**src/rtl/ifetch_mem_responder.sv**
```systemverilog
// Instruction-fetch memory responder: reads four bytes from a byte-wide synchronous RAM and
// returns a little-endian word. Optional RVC early completion under IFR_COMPRESSED_SHORTCUT_EN.
module ifetch_mem_responder #(
    parameter int ADDR_W  = 32,
    parameter int MEM_LAT = 1
) (
    input  logic              clk,
    input  logic              rst,
    input  logic              req_valid,
    input  logic [ADDR_W-1:0] req_addr,
    input  logic              flush,
    input  logic [7:0]        mem_din,
    output logic [ADDR_W-1:0] mem_a,
    output logic              mem_rd_en,
    output logic [31:0]       data,
    output logic              data_ready,
    output logic              busy
);

    typedef enum logic [1:0] {IDLE, ISSUE, COLLECT, DRAIN} state_e;

    typedef struct packed {
        logic       vld;
        logic [1:0] idx;
    } cap_t;

    state_e                    state_q;
    logic [ADDR_W-1:0]         mem_a_q;
    logic                      mem_rd_en_q;
    logic [1:0]                issue_idx_q;
    logic [23:0]               asm_q;
    logic [31:0]               data_q;
    logic                      data_ready_q;
    logic                      busy_q;
    cap_t [MEM_LAT-1:0]        pipe_q;
    cap_t [MEM_LAT-1:0]        pipe_d;
    cap_t                      cap;
`ifdef IFR_COMPRESSED_SHORTCUT_EN
    logic                      short_q;
    logic                      pipe_live_d;
`endif

    // Each read presented this cycle enters the pipe; its byte arrives MEM_LAT cycles later.
    always_comb begin
        pipe_d[0].vld = mem_rd_en_q;
        pipe_d[0].idx = issue_idx_q;
        for (int i = 1; i < MEM_LAT; i++) begin
            pipe_d[i] = pipe_q[i-1];
        end
    end

    assign cap = pipe_q[MEM_LAT-1];

`ifdef IFR_COMPRESSED_SHORTCUT_EN
    always_comb begin
        pipe_live_d = 1'b0;
        for (int i = 0; i < MEM_LAT; i++) begin
            pipe_live_d = pipe_live_d | pipe_d[i].vld;
        end
    end
`endif

    always_ff @(posedge clk) begin
        // NOTE: data_ready defaults low every cycle, so any branch that raises it yields a one-cycle pulse.
        data_ready_q <= 1'b0;
        if (rst) begin
            state_q     <= IDLE;
            mem_a_q     <= '0;
            mem_rd_en_q <= 1'b0;
            issue_idx_q <= 2'd0;
            asm_q       <= '0;
            data_q      <= '0;
            busy_q      <= 1'b0;
            pipe_q      <= '0;
`ifdef IFR_COMPRESSED_SHORTCUT_EN
            short_q     <= 1'b0;
`endif
        end else if (flush) begin
            state_q     <= IDLE;
            mem_rd_en_q <= 1'b0;
            busy_q      <= 1'b0;
            pipe_q      <= '0;
        end else begin
            pipe_q <= pipe_d;
            unique case (state_q)
                IDLE: begin
                    if (req_valid) begin
                        mem_a_q     <= req_addr;
                        mem_rd_en_q <= 1'b1;
                        issue_idx_q <= 2'd0;
                        busy_q      <= 1'b1;
                        state_q     <= ISSUE;
`ifdef IFR_COMPRESSED_SHORTCUT_EN
                        short_q     <= 1'b0;
`endif
                    end
                end
                ISSUE: begin
                    if (issue_idx_q == 2'd3) begin
                        mem_rd_en_q <= 1'b0;
                        state_q     <= COLLECT;
                    end else begin
                        mem_a_q     <= mem_a_q + ADDR_W'(1);
                        issue_idx_q <= issue_idx_q + 2'd1;
                    end
                end
                COLLECT: begin
                end
                DRAIN: begin
`ifdef IFR_COMPRESSED_SHORTCUT_EN
                    if (!pipe_live_d) begin
                        state_q <= IDLE;
                        busy_q  <= 1'b0;
                    end
`endif
                end
                default: state_q <= IDLE;
            endcase

            // Returning bytes override the issue decisions above when they end the fetch early.
            if (cap.vld && state_q != DRAIN && state_q != IDLE) begin
                unique case (cap.idx)
                    2'd0: begin
                        asm_q[7:0] <= mem_din;
`ifdef IFR_COMPRESSED_SHORTCUT_EN
                        if (mem_din[1:0] != 2'b11) begin
                            short_q <= 1'b1;
                            if (state_q == ISSUE) begin
                                mem_rd_en_q <= 1'b0;
                                mem_a_q     <= mem_a_q;
                                issue_idx_q <= issue_idx_q;
                                state_q     <= COLLECT;
                            end
                        end
`endif
                    end
                    2'd1: begin
                        asm_q[15:8] <= mem_din;
`ifdef IFR_COMPRESSED_SHORTCUT_EN
                        if (short_q) begin
                            data_q       <= {16'h0000, mem_din, asm_q[7:0]};
                            data_ready_q <= 1'b1;
                            if (pipe_live_d) begin
                                state_q <= DRAIN;
                            end else begin
                                state_q <= IDLE;
                                busy_q  <= 1'b0;
                            end
                        end
`endif
                    end
                    2'd2: asm_q[23:16] <= mem_din;
                    2'd3: begin
                        data_q       <= {mem_din, asm_q};
                        data_ready_q <= 1'b1;
                        busy_q       <= 1'b0;
                        state_q      <= IDLE;
                    end
                    default: begin
                    end
                endcase
            end
        end
    end

    assign mem_a      = mem_a_q;
    assign mem_rd_en  = mem_rd_en_q;
    assign data       = data_q;
    assign data_ready = data_ready_q;
    assign busy       = busy_q;

endmodule
```
**config.mk**
```make
export PLATFORM = asap7
export DESIGN_NAME = ifetch_mem_responder
export DESIGN_NICKNAME = d
export VERILOG_FILES = /design/src/rtl/ifetch_mem_responder.sv
export SDC_FILE = /design/constraint.sdc
export NUM_CORES = 1
export LEC_CHECK = 0
export BUFFER_PORTS_ARGS = -buffer_cell BUFx2_ASAP7_75t_R
export CAP_MARGIN = 10
export CORE_MARGIN = 1
export CORE_UTILIZATION = 59
export CORNER = TC
export CTS_BUF_LIST = BUFx8_ASAP7_75t_R
export CTS_CLUSTER_DIAMETER = 30
export CTS_CLUSTER_SIZE = 10
export DETAILED_ROUTE_END_ITERATION = 8
export PLACE_DENSITY = 0.82
export RECOVER_POWER = 100
export SLEW_MARGIN = 0
export SYNTH_ARGS = -nofsm -noshare
export SYNTH_HDL_FRONTEND = slang
export SYNTH_SLANG_ARGS = --single-unit
```
**constraint.sdc**
```tcl
# times in ps, capacitances in fF
create_clock -name clk -period 560 [get_ports clk]
set_clock_uncertainty 15 [all_clocks]
set_input_delay 112 -clock clk [delete_from_list [all_inputs] [get_ports clk]]
set_output_delay 112 -clock clk [all_outputs]
set_load 5 [all_outputs]
```
**asap7_excerpts/config.mk**
```make
# Excerpt of asap7/config.mk
# The design's config.mk overrides what is set with ?=.
export DONT_USE_CELLS          = *x1p*_ASAP7* *xp*_ASAP7*
export DONT_USE_CELLS          += SDF* ICG*
export MIN_ROUTING_LAYER       ?= M2
export MIN_CLK_ROUTING_LAYER   ?= M4
export MAX_ROUTING_LAYER       ?= M7
```
**asap7_excerpts/tech.lef**
```lef
# Excerpt of asap7/lef/asap7_tech_1x_201209.lef
LAYER M1
  TYPE ROUTING ;
  DIRECTION VERTICAL ;
  PITCH 0.036 ;
  WIDTH 0.018 ;
END M1
LAYER M2
  TYPE ROUTING ;
  DIRECTION HORIZONTAL ;
  WIDTH 0.018 ;
  PITCH 0.045 0.036 ;
END M2
LAYER M3
  TYPE ROUTING ;
  DIRECTION VERTICAL ;
  PITCH 0.036 ;
  WIDTH 0.018 ;
END M3
LAYER M4
  TYPE ROUTING ;
  DIRECTION HORIZONTAL ;
  PITCH 0.048 ;
  WIDTH 0.024 ;
END M4
LAYER M5
  TYPE ROUTING ;
  DIRECTION VERTICAL ;
  PITCH 0.048 ;
  WIDTH 0.024 ;
END M5
LAYER M6
  TYPE ROUTING ;
  DIRECTION HORIZONTAL ;
  PITCH 0.064 ;
  WIDTH 0.032 ;
END M6
LAYER M7
  TYPE ROUTING ;
  DIRECTION VERTICAL ;
  PITCH 0.064 ;
  WIDTH 0.032 ;
  TYPE ROUTING ;
  DIRECTION VERTICAL ;
END M7
# Excerpt of asap7/lef/asap7sc7p5t_28_R_1x_220121a.lef
SITE asap7sc7p5t
  CLASS CORE ;
  SIZE 0.054 BY 0.270 ;
END asap7sc7p5t
```
**asap7_excerpts/setRC.tcl**
```tcl
# Excerpt of asap7/setRC.tcl
# Resistance in kohm and capacitance in fF, per um of wire. Final timing uses extracted values instead.
set_layer_rc -layer M2 -resistance 4.62311E-02 -capacitance 1.84542E-01
set_layer_rc -layer M3 -resistance 3.63251E-02 -capacitance 1.53955E-01
set_layer_rc -layer M4 -resistance 2.03083E-02 -capacitance 1.89434E-01
set_layer_rc -layer M5 -resistance 1.93005E-02 -capacitance 1.71593E-01
set_layer_rc -layer M6 -resistance 1.18619E-02 -capacitance 1.76146E-01
set_layer_rc -layer M7 -resistance 1.25311E-02 -capacitance 1.47030E-01
set_wire_rc -signal -resistance 3.23151E-02 -capacitance 1.73323E-01
set_wire_rc -clock -resistance 5.13971E-02 -capacitance 1.44549E-01
```
**asap7_excerpts/cells.lib**
```liberty
/* Excerpt of the cell library that the flow read, with its values unchanged. Cells: for some kinds
   of gate, the type with the most total area after synthesis of the first run. It also covers part
   of the worst setup path after synthesis of the first run. Some of that path's arcs have their
   delay table, with only the index points near the path's slews and loads. Of an arc's conditions,
   only those that set its delay on the path are kept. Units and nominal conditions, the same in
   each file, are given once. Everything else is left out. */
/* asap7/lib/NLDM/asap7sc7p5t_AO_RVT_TT_nldm_211120.lib.gz */
library (asap7sc7p5t_AO_RVT_TT_nldm_211120) {
  delay_model : table_lookup;
  capacitive_load_unit (1,ff);
  leakage_power_unit : "1pW";
  time_unit : "1ps";
  voltage_unit : "1V";
  nom_temperature : 25;
  nom_voltage : 0.7;
  operating_conditions (PVT_0P7V_25C) {
    process : 1;
    temperature : 25;
    voltage : 0.7;
  }
  cell (AO21x1_ASAP7_75t_R) {
    area : 0.08748;
    leakage_power () {
      value : 121.333;
    }
    pin (Y) {
      direction : output;
      function : "(A1 * A2) + (B)";
      max_capacitance : 46.08;
    }
    pin (A1) {
      direction : input;
      capacitance : 0.556025;
      rise_capacitance : 0.556025;
      fall_capacitance : 0.547479;
    }
    pin (A2) {
      direction : input;
      capacitance : 0.57002;
      rise_capacitance : 0.57002;
      fall_capacitance : 0.56961;
    }
    pin (B) {
      direction : input;
      capacitance : 0.570737;
      rise_capacitance : 0.56451;
      fall_capacitance : 0.570737;
    }
  }
}
/* asap7/lib/NLDM/asap7sc7p5t_INVBUF_RVT_TT_nldm_220122.lib.gz */
library (asap7sc7p5t_INVBUF_RVT_TT_nldm_211120) {
  lu_table_template (delay_template_7x7_x1) {
    variable_1 : input_net_transition;
    variable_2 : total_output_net_capacitance;
  }
  cell (BUFx2_ASAP7_75t_R) {
    area : 0.0729;
    pin (Y) {
      direction : output;
      function : "A";
      max_capacitance : 92.16;
      timing () {
        related_pin : "A";
        timing_sense : positive_unate;
        timing_type : combinational;
        cell_fall (delay_template_7x7_x1) {
          index_1 ("5, 10, 20");
          index_2 ("2.88, 5.76, 11.52");
          values ( \
            "21.5177, 26.7805, 36.4587", \
            "23.2247, 28.4881, 38.1668", \
            "26.8191, 32.0155, 41.7962" \
          );
        }
      }
    }
    pin (A) {
      direction : input;
      capacitance : 0.534279;
      rise_capacitance : 0.534279;
      fall_capacitance : 0.53423;
    }
  }
  cell (BUFx3_ASAP7_75t_R) {
    area : 0.08748;
    pin (Y) {
      direction : output;
      function : "A";
      max_capacitance : 92.16;
      timing () {
        related_pin : "A";
        timing_sense : positive_unate;
        timing_type : combinational;
        cell_fall (delay_template_7x7_x1) {
          index_1 ("10, 20");
          index_2 ("5.76, 11.52, 23.04");
          values ( \
            "24.3236, 30.9962, 43.6936", \
            "27.9728, 34.4761, 47.1618" \
          );
        }
      }
    }
    pin (A) {
      direction : input;
      capacitance : 0.62959;
      rise_capacitance : 0.62959;
      fall_capacitance : 0.629566;
    }
  }
  cell (INVx1_ASAP7_75t_R) {
    area : 0.04374;
    leakage_power () {
      value : 51.1588;
    }
    pin (Y) {
      direction : output;
      function : "!A";
      max_capacitance : 46.08;
    }
    pin (A) {
      direction : input;
      capacitance : 0.619928;
      rise_capacitance : 0.619928;
      fall_capacitance : 0.619647;
    }
  }
}
/* asap7/lib/NLDM/asap7sc7p5t_OA_RVT_TT_nldm_211120.lib.gz */
library (asap7sc7p5t_OA_RVT_TT_nldm_211120) {
  lu_table_template (delay_template_7x7_x1) {
    variable_1 : input_net_transition;
    variable_2 : total_output_net_capacitance;
  }
  cell (OA211x2_ASAP7_75t_R) {
    area : 0.11664;
    leakage_power () {
      value : 158.446;
    }
    pin (Y) {
      direction : output;
      function : "(A1 * B * C) + (A2 * B * C)";
      max_capacitance : 92.16;
      timing () {
        related_pin : "B";
        timing_sense : positive_unate;
        timing_type : combinational;
        when : "(A1 * !A2 * C)";
        cell_rise (delay_template_7x7_x1) {
          index_1 ("5, 10, 20, 40");
          index_2 ("1.44, 2.88, 5.76");
          values ( \
            "26.8818, 31.0281, 37.9467", \
            "28.1596, 32.3016, 39.224", \
            "30.5514, 34.6914, 41.607", \
            "35.2752, 39.3389, 46.2939" \
          );
        }
      }
    }
    pin (A1) {
      direction : input;
      capacitance : 0.488092;
      rise_capacitance : 0.483123;
      fall_capacitance : 0.488092;
    }
    pin (A2) {
      direction : input;
      capacitance : 0.516908;
      rise_capacitance : 0.516651;
      fall_capacitance : 0.516908;
    }
    pin (B) {
      direction : input;
      capacitance : 0.393812;
      rise_capacitance : 0.393812;
      fall_capacitance : 0.387549;
    }
    pin (C) {
      direction : input;
      capacitance : 0.404454;
      rise_capacitance : 0.404454;
      fall_capacitance : 0.395856;
    }
  }
}
/* asap7/lib/NLDM/asap7sc7p5t_SEQ_RVT_TT_nldm_220123.lib */
library (asap7sc7p5t_SEQ_RVT_TT_nldm_220123) {
  cell (DFFHQNx1_ASAP7_75t_R) {
    area : 0.2916;
    leakage_power () {
      value : 229.737;
    }
    pin (QN) {
      direction : output;
      function : "IQN";
      max_capacitance : 46.08;
    }
    pin (CLK) {
      direction : input;
      capacitance : 0.474736;
      rise_capacitance : 0.474467;
      fall_capacitance : 0.474736;
    }
    pin (D) {
      direction : input;
      capacitance : 0.558822;
      rise_capacitance : 0.558822;
      fall_capacitance : 0.555706;
    }
    ff (IQN,IQNN) {
      clocked_on : "CLK";
      next_state : "!D";
    }
  }
}
/* asap7/lib/NLDM/asap7sc7p5t_SIMPLE_RVT_TT_nldm_211120.lib.gz */
library (asap7sc7p5t_SIMPLE_RVT_TT_nldm_211120) {
  lu_table_template (delay_template_7x7_x1) {
    variable_1 : input_net_transition;
    variable_2 : total_output_net_capacitance;
  }
  cell (NAND2x1_ASAP7_75t_R) {
    area : 0.08748;
    leakage_power () {
      value : 91.2355;
    }
    pin (Y) {
      direction : output;
      function : "(!A) + (!B)";
      max_capacitance : 46.08;
      timing () {
        related_pin : "B";
        timing_sense : negative_unate;
        timing_type : combinational;
        cell_rise (delay_template_7x7_x1) {
          index_1 ("20, 40, 80");
          index_2 ("0.72, 1.44, 2.88");
          values ( \
            "13.3084, 16.7799, 22.6515", \
            "17.7759, 22.5123, 29.8862", \
            "24.1527, 30.6965, 40.686" \
          );
        }
      }
    }
    pin (A) {
      direction : input;
      capacitance : 0.990183;
      rise_capacitance : 0.990183;
      fall_capacitance : 0.953971;
    }
    pin (B) {
      direction : input;
      capacitance : 0.990331;
      rise_capacitance : 0.988843;
      fall_capacitance : 0.990331;
    }
  }
  cell (OR3x1_ASAP7_75t_R) {
    area : 0.08748;
    pin (Y) {
      direction : output;
      function : "(A) + (B) + (C)";
      max_capacitance : 46.08;
      timing () {
        related_pin : "B";
        timing_sense : positive_unate;
        timing_type : combinational;
        cell_fall (delay_template_7x7_x1) {
          index_1 ("10, 20, 40");
          index_2 ("1.44, 2.88");
          values ( \
            "32.1562, 38.094", \
            "34.5532, 40.4876", \
            "39.0772, 45.0603" \
          );
        }
      }
      timing () {
        related_pin : "C";
        timing_sense : positive_unate;
        timing_type : combinational;
        cell_fall (delay_template_7x7_x1) {
          index_1 ("5, 10, 20");
          index_2 ("0.72, 1.44");
          values ( \
            "27.9606, 31.5357", \
            "29.074, 32.6708", \
            "31.1625, 34.7543" \
          );
        }
      }
    }
    pin (A) {
      direction : input;
      capacitance : 0.591509;
      rise_capacitance : 0.591509;
      fall_capacitance : 0.589412;
    }
    pin (B) {
      direction : input;
      capacitance : 0.553062;
      rise_capacitance : 0.541743;
      fall_capacitance : 0.553062;
    }
    pin (C) {
      direction : input;
      capacitance : 0.553348;
      rise_capacitance : 0.540973;
      fall_capacitance : 0.553348;
    }
  }
}
```
# --- The excerpt's cells in the synthesized netlist of the first run ---
synth_cell_usage:
  columns: ["cell", "count", "total_area_um2"]
  rows:
  - ["DFFHQNx1", 98, 28.577]
  - ["OA211x2", 65, 7.582]
  - ["NAND2x1", 71, 6.211]
  - ["INVx1", 105, 4.593]
  - ["AO21x1", 37, 3.237]
  - ["BUFx2", 43, 3.135]
  - ["OR3x1", 31, 2.712]
  - ["BUFx3", 5, 0.437]
  - ["other types (21)", 165, 17.540]
  - ["total", 620, 74.023]

# --- Slew, load and delay along the worst setup path after synthesis of the first run ---
# OpenSTA, ideal clock, no wires.
synth_launch:
  path_type: "input to register"
  input_arrival_ps: 112.0
synth_path_arcs:
  columns: ["cell", "pins", "edge_in_out", "in_slew_ps", "load_cap_fF", "arc_delay_ps"]
  rows:
  - ["BUFx2", "A -> Y", "fall -> fall", 0.0, 4.99, 23.7]
  - ["OR3x1", "B -> Y", "fall -> fall", 21.2, 1.66, 35.7]
  - ["OR3x1", "C -> Y", "fall -> fall", 18.3, 0.63, 30.4]
  - ["BUFx3", "A -> Y", "fall -> fall", 11.6, 6.48, 25.7]
  - ["BUFx2", "A -> Y", "fall -> fall", 19.0, 6.12, 32.3]
  - ["NAND2x1", "B -> Y", "fall -> rise", 24.9, 0.39, 12.7]
  - ["OA211x2", "B -> Y", "rise -> rise", 14.8, 0.56, 26.8]
synth_capture:
  arrival_ps: 299.2
  t_required_ps: 524.9
  slack_ps: 225.6

==> run summary, run 1 <==
Final net count: 741
Layout area overhead: 12.7%
Worst setup margin: 113 ps
CP Data Required Time: 593 ps
DRT Pass-1 Iters: 4
Starting DRT DRC Count: 159
Synth Net Count: 664
Synth warn: 1
Startpoint Class: input port
CP endpoint kind: flip-flop
Post-cts repair resize count: 0
WP data arrival: 481 ps
Largest net degree at the start of global routing: 49
Sequential fraction of the synthesis area: 38.6%
CP max-delay cell: INVx1
HP Class: reg2reg
Post-synth cell types: 29
Reg2Reg Setup Slack: 118 ps
Final ANT Viol Nets: 0
CP endpoint: data[5]$_SDFFE_PP0P_
Worst-Margin Slew: 273 ps
Inst Count DP: 768
Sequential power share: 53.3%
Die X: 13.2 µm
WL M2: 554 µm
Post-Route WL: 1.56 mm
Register Area: 28.6 µm²
Hold Fails Final Rpt: 0
Dpl ws: 149 ps
Adder-Cell Fraction of Synth Area: 0%
Largest family of logic cells by synthesized area: simple AND/OR/NAND/NOR gates
Via Count: 5809
Worst R2R Path Depth: 6
Num rows: 41
Reg2reg start: state_q[1]$_SDFF_PP0_
CP cell instances: BUFx2 > INVx1 > BUFx2 > OA211x2
NetSw: 0.000113 W
# diodes: 0
Internal power: 0.000301 W
H-tree depth: 3
Count of pins over their slew limit: 0
Lkg Pwr: 76.9 nW
I/O Buffers: 110
Buf/Inv on CP: 3
CP Max Fanout: 44
Status: finished, final reports clean
First-pass GRT wire length: 2.46 mm
XOR/XNOR share of the synthesized area: 0.217%
Clock Latency Late Sink: 57 ps
Number of max-cap violations: 0
Clk buf depth: 2
M4 WL: 173 µm
Total negative slack: 0 ps
Post-Synthesis Cell Area: 74.0 µm²
Grt total ovfl: 0
Mean Syn Cell Area: 0.119 µm²
FMAX: 2230 MHz
FF+latch count, synth: 98
Setup-failing EPs final: 0
Filler Cell Count: 654
Vias in the first global route: 5238
Final worst path period share: 79.9%
CP startpoint: rst
Top cell by count, worst path: BUFx2
Compound-Gate Fraction of Synth Area: 23.0%
Maximum VDD drop: 2950 µV
Area of the multi-input gates: 37.0 µm²
TritonCTS Buffers: 9
Die area: 174 µm²
Die boundary height: 13.2 µm
Clk pwr share: 34.1%
RSZ-0062 raised after global routing: no
Non-Filler Instances: 784
Simple-gate share of the synthesized area: 26.8%
Slew HR: 14.6%
CTS Hold Bufs: 0
Levels on crit path: 4
Kind of critical path: in2reg
Initial core utilization: 60.1%
Hold wc startpoint: issue_idx_q[1]$_SDFFE_PP0P_
Gr usage total: 10.7%
CTS clk-pin slew, worst paths: 19 ps
Syn Inst Count: 620
Total chip power: 0.000414 W
TritonCTS clock tree: built
Post-CTS Setup Bufs: 0
PwrDens: 4960 nW/µm²
Root buf cell: BUFx8
DRC errors left: 0
Num Clock Sinks: 98
Routed WL per cell: 1.99 µm
Core Region: 123 µm²
Top-Level Pins: 111
Family with the most delay on the worst path: buffers and inverters
M3 WL post-DR: 765 µm
GP Congestion: 0.530
Fraction of layout cells with a size suffix above 1: 33.3%
DP Wirelength: 1.12 mm
Switching share of power: 27.4%
Final worst path period need: 447 ps
CP max stage delay: 135 ps
Vias/cell: 7.41
FF-to-FF End: mem_a[28]$_SDFFE_PP0P_
Gate power share: 12.6%
[per-stage QoR]
step / area, µm² / hold slack [ps] / utilization [%]
floorplan: 74.0 / 40.9 / -
global placement: 81.3 / 44.0 / 66.0
detailed placement: 81.3 / 44.5 / 66.0
CTS: 83.5 / 44.5 / 67.8
global route: 83.4 / 46.3 / 67.7
finish: 83.4 / 43.6 / 67.7
[synth_stat cells]
cell	number	area, µm²
INVx1	105	4.59
DFFHQNx1	98	28.6
NAND2x1	71	6.21
OA211x2	65	7.58
BUFx2	43	3.13
AO21x1	37	3.24
OR3x1	31	2.71
OR4x1	25	2.55
NOR2x1	19	1.66
OA21x2	17	1.74
OR5x1	13	1.52
AO32x1	11	1.28
OR2x2	11	0.962
AND3x1	10	0.875
AND4x1	10	1.02
AOI21x1	10	1.17
AND2x2	8	0.700
OAI21x1	8	0.933
AND5x1	7	0.816
BUFx3	5	0.437
AO221x1	3	0.437
NOR3x1	3	0.481
AO22x1	2	0.262
INVx2	2	0.117
NAND3x1	2	0.321
AOI211x1	1	0.175
BUFx6f	1	0.146
OA31x2	1	0.219
XNOR2x2	1	0.160
[cells by family (layout without fill, tap and decap cells)]
kind of cell / count (synthesis) / in the layout
AND/OR/NAND/NOR: 210 / 210
buffers and inverters: 156 / 238
AO/OA/AOI/OAI: 155 / 155
flip-flops: 98 / 98
XOR/XNOR: 1 / 1
[area by class of cell]
type / instances / area share (%)
inverter: 107 / 5.63
multi-input combinational: 366 / 44.4
clock buffer: 10 / 2.10
tap: 82 / 2.87
timing repair buffer: 115 / 10.2
clock inverter: 6 / 0.612
sequential: 98 / 34.3
[registers in the layout, indices dropped and copies added (netlist names), 2 cells and up]
signal	flops
cap	3
issue_idx_q	2
state_q	2
mem_a	32
data	32
asm_q	24
[routing by layer]
metal	track usage, %	share of wire [%]	up-vias
M1	-	-	2289
M2	23.0	36	2986
M3	21.9	49	460
M4	3.32	11	72
M5	4.01	4.0	2
M6	0	0	0
M7	0	0	-
[cell usage in the layout, fill, tap and decap left out, drive strengths merged, types with 2 or more instances in the layout]
cell	n
BUF	125
INV	113
DFFHQN	98
NAND2	71
OA211	65
AO21	37
OR3	31
OR4	25
NOR2	19
OA21	17
OR5	13
OR2	11
AO32	11
AOI21	10
AND4	10
AND3	10
AND2	8
OAI21	8
AND5	7
AO221	3
NOR3	3
AO22	2
NAND3	2
[power groups by stage]
stage	clock, W	combinational (W)	sequential [W]
after floorplan	0	0.0000407	0.000226
after global placement	0	0.0000515	0.000229
after detailed placement	0	0.0000520	0.000229
after CTS	0.000142	0.0000522	0.000221
after global routing	0.000148	0.0000540	0.000221
final	0.000141	0.0000520	0.000221
[how the worst min path moves through the flow]
stage                         to  slack (ps)  cells past startpoint
4_1_cts        cap[1]$_SDFF_PP0_          44                      1
3_5_place_dp   cap[1]$_SDFF_PP0_          44                      1
6_report       cap[1]$_SDFF_PP0_          44                      1
2_1_floorplan  cap[2]$_SDFF_PP0_          41                      1
5_1_grt        cap[1]$_SDFF_PP0_          46                      1
3_3_place_gp   cap[1]$_SDFF_PP0_          44                      1
(Power assumes the default switching activity.)
==> inputs of run 2 (changes only) <==
- ABC_AREA: unset -> 1
- CORE_UTILIZATION: 59 -> 53
- PLACE_DENSITY: 0.82 -> 0.77
- clock period: 560 -> 400 ps (I/O delays scaled with it)
==> run summary, run 2 <==
Kind of critical path: reg2reg (was in2reg)
Post-synth cell types: 34 (was 29)
Worst-Margin Slew: 177 ps (was 273 ps)
Maximum VDD drop: 2380 µV (was 2950 µV)
TritonCTS clock tree: built (unchanged)
Setup-failing EPs final: 0 (unchanged)
Commonest non-fill, non-tap cell in the layout: INVx1 (was BUFx2)
HP Class: in2reg (was reg2reg)
Sequential fraction of the synthesis area: 34.5% (was 38.6%)
CTS Hold Bufs: 0 (unchanged)
Syn Inst Count: 686 (was 620)
Grt total ovfl: 0 (unchanged)
Worst setup margin: 47.4 ps (was 113 ps)
Area contributors post-synth: DFFHQNx1 (34%), AOI21x1 (12%), OA21x2 (9.2%), NAND2x1 (8.7%), NOR2x1 (6.3%) (was DFFHQNx1 (39%), OA211x2 (10%), NAND2x1 (8.4%), INVx1 (6.2%), AO21x1 (4.4%))
Final net count: 821 (was 741)
Hold Fails Final Rpt: 0 (unchanged)
GP Congestion: 0.572 (was 0.530)
FFs w/ async S/R, synth: 0% (unchanged)
Fraction of layout cells with a size suffix above 1: 32.5% (was 33.3%)
Dpl ws: 71.7 ps (was 149 ps)
TritonCTS Buffers: 9 (unchanged)
CP Data Required Time: 424 ps (was 593 ps)
DRC errors left: 0 (unchanged)
Synth warn: 1 (unchanged)
Number of max-cap violations: 0 (unchanged)
Routed WL per cell: 1.80 µm (was 1.99 µm)
FF+latch count, synth: 98 (unchanged)
Largest net degree at the start of global routing: 66 (was 49)
Top-Level Pins: 111 (unchanged)
Clock Latency Late Sink: 56 ps (was 57 ps)
Post-layout util: 59.7% (was 67.7%)
Die boundary height: 14.5 µm (was 13.2 µm)
Lkg Pwr: 82.4 nW (was 76.9 nW)
Post-Synthesis Cell Area: 82.9 µm² (was 74.0 µm²)
Post-Route WL: 1.58 mm (was 1.56 mm)
Post-CTS Setup Bufs: 0 (unchanged)
First-pass GRT wire length: 2.58 mm (was 2.46 mm)
Filler Cell Count: 839 (was 654)
Slew HR: 44.8% (was 14.6%)
M3 WL post-DR: 746 µm (was 765 µm)
Num Clock Sinks: 98 (unchanged)
CP endpoint kind: flip-flop (unchanged)
Dominant cell type by area after synthesis: DFFHQNx1 (unchanged)
Starting DRT DRC Count: 70 (was 159)
PwrDens: 6440 nW/µm² (was 4960 nW/µm²)
DRT Pass-1 Iters: 3 (was 4)
CTS clk-pin slew, worst paths: 21 ps (was 19 ps)
Vias/cell: 6.62 (was 7.41)
Commonest cells post-synth: INVx1 (115), DFFHQNx1 (98), AOI21x1 (85) (was INVx1 (105), DFFHQNx1 (98), NAND2x1 (71))
Mean Syn Cell Area: 0.121 µm² (was 0.119 µm²)
Most used flip-flop cell after synthesis: DFFHQNx1 (unchanged)
M4 WL: 131 µm (was 173 µm)
Synth Net Count: 730 (was 664)
CP Max Fanout: 11 (was 44)
Total negative slack: 0 ps (unchanged)
Die area: 210 µm² (was 174 µm²)
H-tree depth: 3 (unchanged)
FMAX: 2840 MHz
Gr usage total: 9.36% (was 10.7%)
Yosys top cell area share: 34.5% (was 38.6%)
Die X: 14.5 µm (was 13.2 µm)
Num rows: 46 (was 41)
Vias in the first global route: 5588 (was 5238)
Startpoint Class: flip-flop (was input port)
Initial core utilization: 53.5% (was 60.1%)
Count of pins over their slew limit: 0 (unchanged)
Via Count: 5784 (was 5809)
Core Region: 155 µm² (was 123 µm²)
I/O Buffers: 110 (unchanged)
Root buf cell: BUFx8 (unchanged)
Final ANT Viol Nets: 0 (unchanged)
# diodes: 0 (unchanged)
Cell with the most instances after synthesis: INVx1 (unchanged)
Status: finished, final reports clean (unchanged)
Most frequent cells in the layout: INVx1 (116), BUFx2 (111), DFFHQNx1 (98) (was BUFx2 (113), INVx1 (107), DFFHQNx1 (98))
Post-cts repair resize count: 0 (unchanged)
Clk buf depth: 2 (unchanged)
WHS: 32.3 ps (was 43.6 ps)
Final worst path period need: 353 ps
RSZ-0062 raised after global routing: no (unchanged)
Layout area overhead: 11.6% (was 12.7%)
WP data arrival: 376 ps (was 481 ps)
DP Wirelength: 1.22 mm (was 1.12 mm)
WL M2: 633 µm (was 554 µm)
Final worst path period share: 88.2%
[run 2: report_power, final]
group,switching (W),internal (W),total [W]
sequential,0.00000964,0.000297,0.000307
clock,0.000115,0.0000887,0.000204
combinational,0.0000531,0.0000319,0.0000851
total,0.000178,0.000418,0.000596
[run 2: kinds of logic after synthesis]
group                     Yosys count  share of synthesized area, %
buffers and inverters             155                          11.8
DFF                                98                          34.5
xor gates and xnor gates            3                         0.598
and+or+nand+nor                   204                          22.9
AOI/OAI and AO/OA                 226                          30.2
[run 2: path summary, 6_finish.rpt]
| kind | startpoint | to | slack [ps] | cells after the start |
|---|---|---|---|---|
| hold / removal | mem_din[2] | data[26]$_SDFFE_PP0P_ | 32 | 2 |
| setup / recovery | mem_a[0]$_SDFFE_PP0P_ | mem_a[10]$_SDFFE_PP0P_ | 47 | 7 |
| setup reg to reg | mem_a[0]$_SDFFE_PP0P_ | mem_a[10]$_SDFFE_PP0P_ | 47 | 7 |
| hold reg to reg | busy$_SDFF_PP0_ | busy$_SDFF_PP0_ | 39 | 1 |
[run 2: layer usage]
layer | GRT usage (%) | part of all wire, %
M7 | 0 | 0
M6 | 0 | 0
M5 | 3.21 | 4.2
M4 | 2.62 | 8.3
M3 | 17.9 | 47
M2 | 22.0 | 40
[run 2: metrics by stage]
stage	total power, W	instance area (µm²)	cells
2_1_floorplan	0.000387	82.9	686
3_3_place_gp	0.000403	90.0	858
3_5_place_dp	0.000404	90.0	858
4_1_cts	0.000599	92.7	874
5_1_grt	0.000611	92.5	874
6_report	0.000596	92.5	874
[run 2: cell type report]
class | instances | area [µm²] | share of cell area (%)
sequential | 98 | 28.6 | 30.9
timing repair buffer | 117 | 8.91 | 9.63
clock inverter | 7 | 1.18 | 1.28
inverter | 118 | 5.19 | 5.61
tap | 92 | 2.68 | 2.90
multi-input combinational | 433 | 44.4 | 48.0
clock buffer | 9 | 1.57 | 1.70
[run 2: critical path, cell delays in order, from the launching register on]
cell and delay, ps:
DFFHQNx1 77, NOR2x1 44, NAND2x2 32, NOR2x1 56, AND2x2 45, OA21x2 27
OR2x2 25, AOI21x1 11
==> inputs of run 3 (changes only) <==
- CORE_UTILIZATION: 53 -> 42
- PLACE_DENSITY: 0.77 -> 0.63
==> run summary, run 3 (synthesized netlist as in run 2, its figures left out) <==
Starting DRT DRC Count: 79 (was 70)
Hold wc startpoint: mem_din[7] (was mem_din[2])
H-tree depth: 3 (unchanged)
Maximum VDD drop: 2170 µV (was 2380 µV)
Vias in the first global route: 5564 (was 5588)
CP startpoint: state_q[1]$_SDFF_PP0_ (was mem_a[0]$_SDFFE_PP0P_)
Hold-critical path depth: 2 (unchanged)
FMAX: 2970 MHz (was 2840 MHz)
Post-Route WL: 1.63 mm (was 1.58 mm)
Initial core utilization: 43.1% (was 53.5%)
CTS clk-pin slew, worst paths: 22 ps (was 21 ps)
Grt total ovfl: 0 (unchanged)
CTS Hold Bufs: 0 (unchanged)
CP endpoint kind: flip-flop (unchanged)
Kind of critical path: reg2reg (unchanged)
Core Region: 193 µm² (was 155 µm²)
Number of max-cap violations: 0 (unchanged)
Layout area overhead: 12.6% (was 11.6%)
Die boundary height: 16.1 µm (was 14.5 µm)
Commonest non-fill, non-tap cell in the layout: INVx1 (unchanged)
Die area: 258 µm² (was 210 µm²)
HP Class: in2reg (unchanged)
Post-CTS Setup Bufs: 0 (unchanged)
Filler Cell Count: 1054 (was 839)
Num Clock Sinks: 98 (unchanged)
GP Congestion: 0.536 (was 0.572)
Die X: 16.1 µm (was 14.5 µm)
Final net count: 821 (unchanged)
Fraction of layout cells with a size suffix above 1: 32.7% (was 32.5%)
Via Count: 5708 (was 5784)
PwrDens: 6550 nW/µm² (was 6440 nW/µm²)
Reg2reg start: state_q[1]$_SDFF_PP0_ (was mem_a[0]$_SDFFE_PP0P_)
TritonCTS clock tree: built (unchanged)
Post-cts repair resize count: 0 (unchanged)
Count of pins over their slew limit: 0 (unchanged)
Total negative slack: 0 ps (unchanged)
Root buf cell: BUFx8 (unchanged)
Hold Fails Final Rpt: 0 (unchanged)
Clk buf depth: 2 (unchanged)
DRC errors left: 0 (unchanged)
Final ANT Viol Nets: 0 (unchanged)
Worst R2R Path Depth: 8 (was 7)
Largest net degree at the start of global routing: 66 (unchanged)
Startpoint Class: flip-flop (unchanged)
Most frequent cells in the layout: INVx1 (116), BUFx2 (112), DFFHQNx1 (98) (was INVx1 (116), BUFx2 (111), DFFHQNx1 (98))
TritonCTS Buffers: 9 (unchanged)
Routed WL per cell: 1.84 µm (was 1.80 µm)
# diodes: 0 (unchanged)
Status: finished, final reports clean (unchanged)
First-pass GRT wire length: 2.65 mm (was 2.58 mm)
Gr usage total: 7.81% (was 9.36%)
Worst-Margin Slew: 162 ps (was 177 ps)
I/O Buffers: 110 (unchanged)
Vias/cell: 6.46 (was 6.62)
Final worst path period need: 337 ps (was 353 ps)
Setup-failing EPs final: 0 (unchanged)
DP Wirelength: 1.26 mm (was 1.22 mm)
Reg2Reg Setup Slack: 63 ps (was 47 ps)
DRT Pass-1 Iters: 3 (unchanged)
Top-Level Pins: 111 (unchanged)
Final worst path period share: 84.3% (was 88.2%)
RSZ-0062 raised after global routing: no (unchanged)
Non-Filler Instances: 884 (was 874)
CP Data Required Time: 427 ps (was 424 ps)
Slew HR: 49.3% (was 44.8%)
Inst Count DP: 868 (was 858)
Num rows: 51 (was 46)
Hold EP: data[31]$_SDFFE_PP0P_ (was data[26]$_SDFFE_PP0P_)
FF-to-FF End: mem_a[18]$_SDFFE_PP0P_ (was mem_a[10]$_SDFFE_PP0P_)
WP data arrival: 365 ps (was 376 ps)
Clock Latency Late Sink: 57 ps (was 56 ps)
CP Max Fanout: 37 (was 11)
Lkg Pwr: 82.6 nW (was 82.4 nW)
-- run 3: cell count changes in the layout (fill, tap and decap cells not counted), sizes merged --
cell     before  now
CKINVDC       2    4
INV         123  121
-- run 3: layout make-up --
class | count | area [µm²] | share of cell area [%]
inverters | 118 | 5.19 | 5.56
clock inverters | 7 | 1.76 | 1.89
repair buffers | 117 | 8.78 | 9.40
clock buffers | 9 | 1.57 | 1.69
well taps | 102 | 2.97 | 3.19
multi-input cells | 433 | 44.5 | 47.7
flip-flops and latches | 98 | 28.6 | 30.6
-- run 3: metrics by stage --
stage	cell area [µm²]	setup WS [ps]	util (%)	hold WS (ps)	power (W)
4_1_cts	93.6	91.3	48.6	29.3	0.000616
3_5_place_dp	90.2	92.6	46.8	38.5	0.000405
2_1_floorplan	82.9	121	-	36.7	0.000387
6_report	93.4	62.8	48.5	31.3	0.000611
3_3_place_gp	90.2	98.4	46.8	38.4	0.000404
5_1_grt	93.4	47.4	48.5	28.0	0.000628
-- run 3: worst max path at each step --
stage	to	slack [ps]	cells past startpoint
after CTS	mem_a[10]$_SDFFE_PP0P_	91	7
after detailed placement	mem_a[10]$_SDFFE_PP0P_	93	7
after global routing	mem_a[18]$_SDFFE_PP0P_	47	8
after floorplan	mem_a[8]$_SDFFE_PP0P_	121	8
after global placement	mem_a[18]$_SDFFE_PP0P_	98	9
final	mem_a[18]$_SDFFE_PP0P_	63	8
-- run 3: per-layer routing --
metal	global-route usage, %	wire, µm	part of all wire [%]
M7	0	0	0
M6	0	0	0
M5	2.67	65	4.0
M4	2.07	102	6.3
M3	14.7	751	46
M2	18.7	705	43
-- run 3: power breakdown --
part	total (W)	internal, W	leakage (nW)	switching (W)
logic	0.0000851	0.0000319	57.6	0.0000532
registers	0.000307	0.000297	21.6	0.00000937
clock network	0.000220	0.0000931	3.42	0.000126
total	0.000611	0.000422	82.6	0.000189
-- run 3: critical path, cell delays in order, from the launching register on --
cell	delay, ps
DFFHQNx1	69
INVx1	20
AO21x1	30
NOR2x1	17
BUFx2	82
AND2x2	44
AO21x1	19
NAND2x1	11
AOI21x1	12
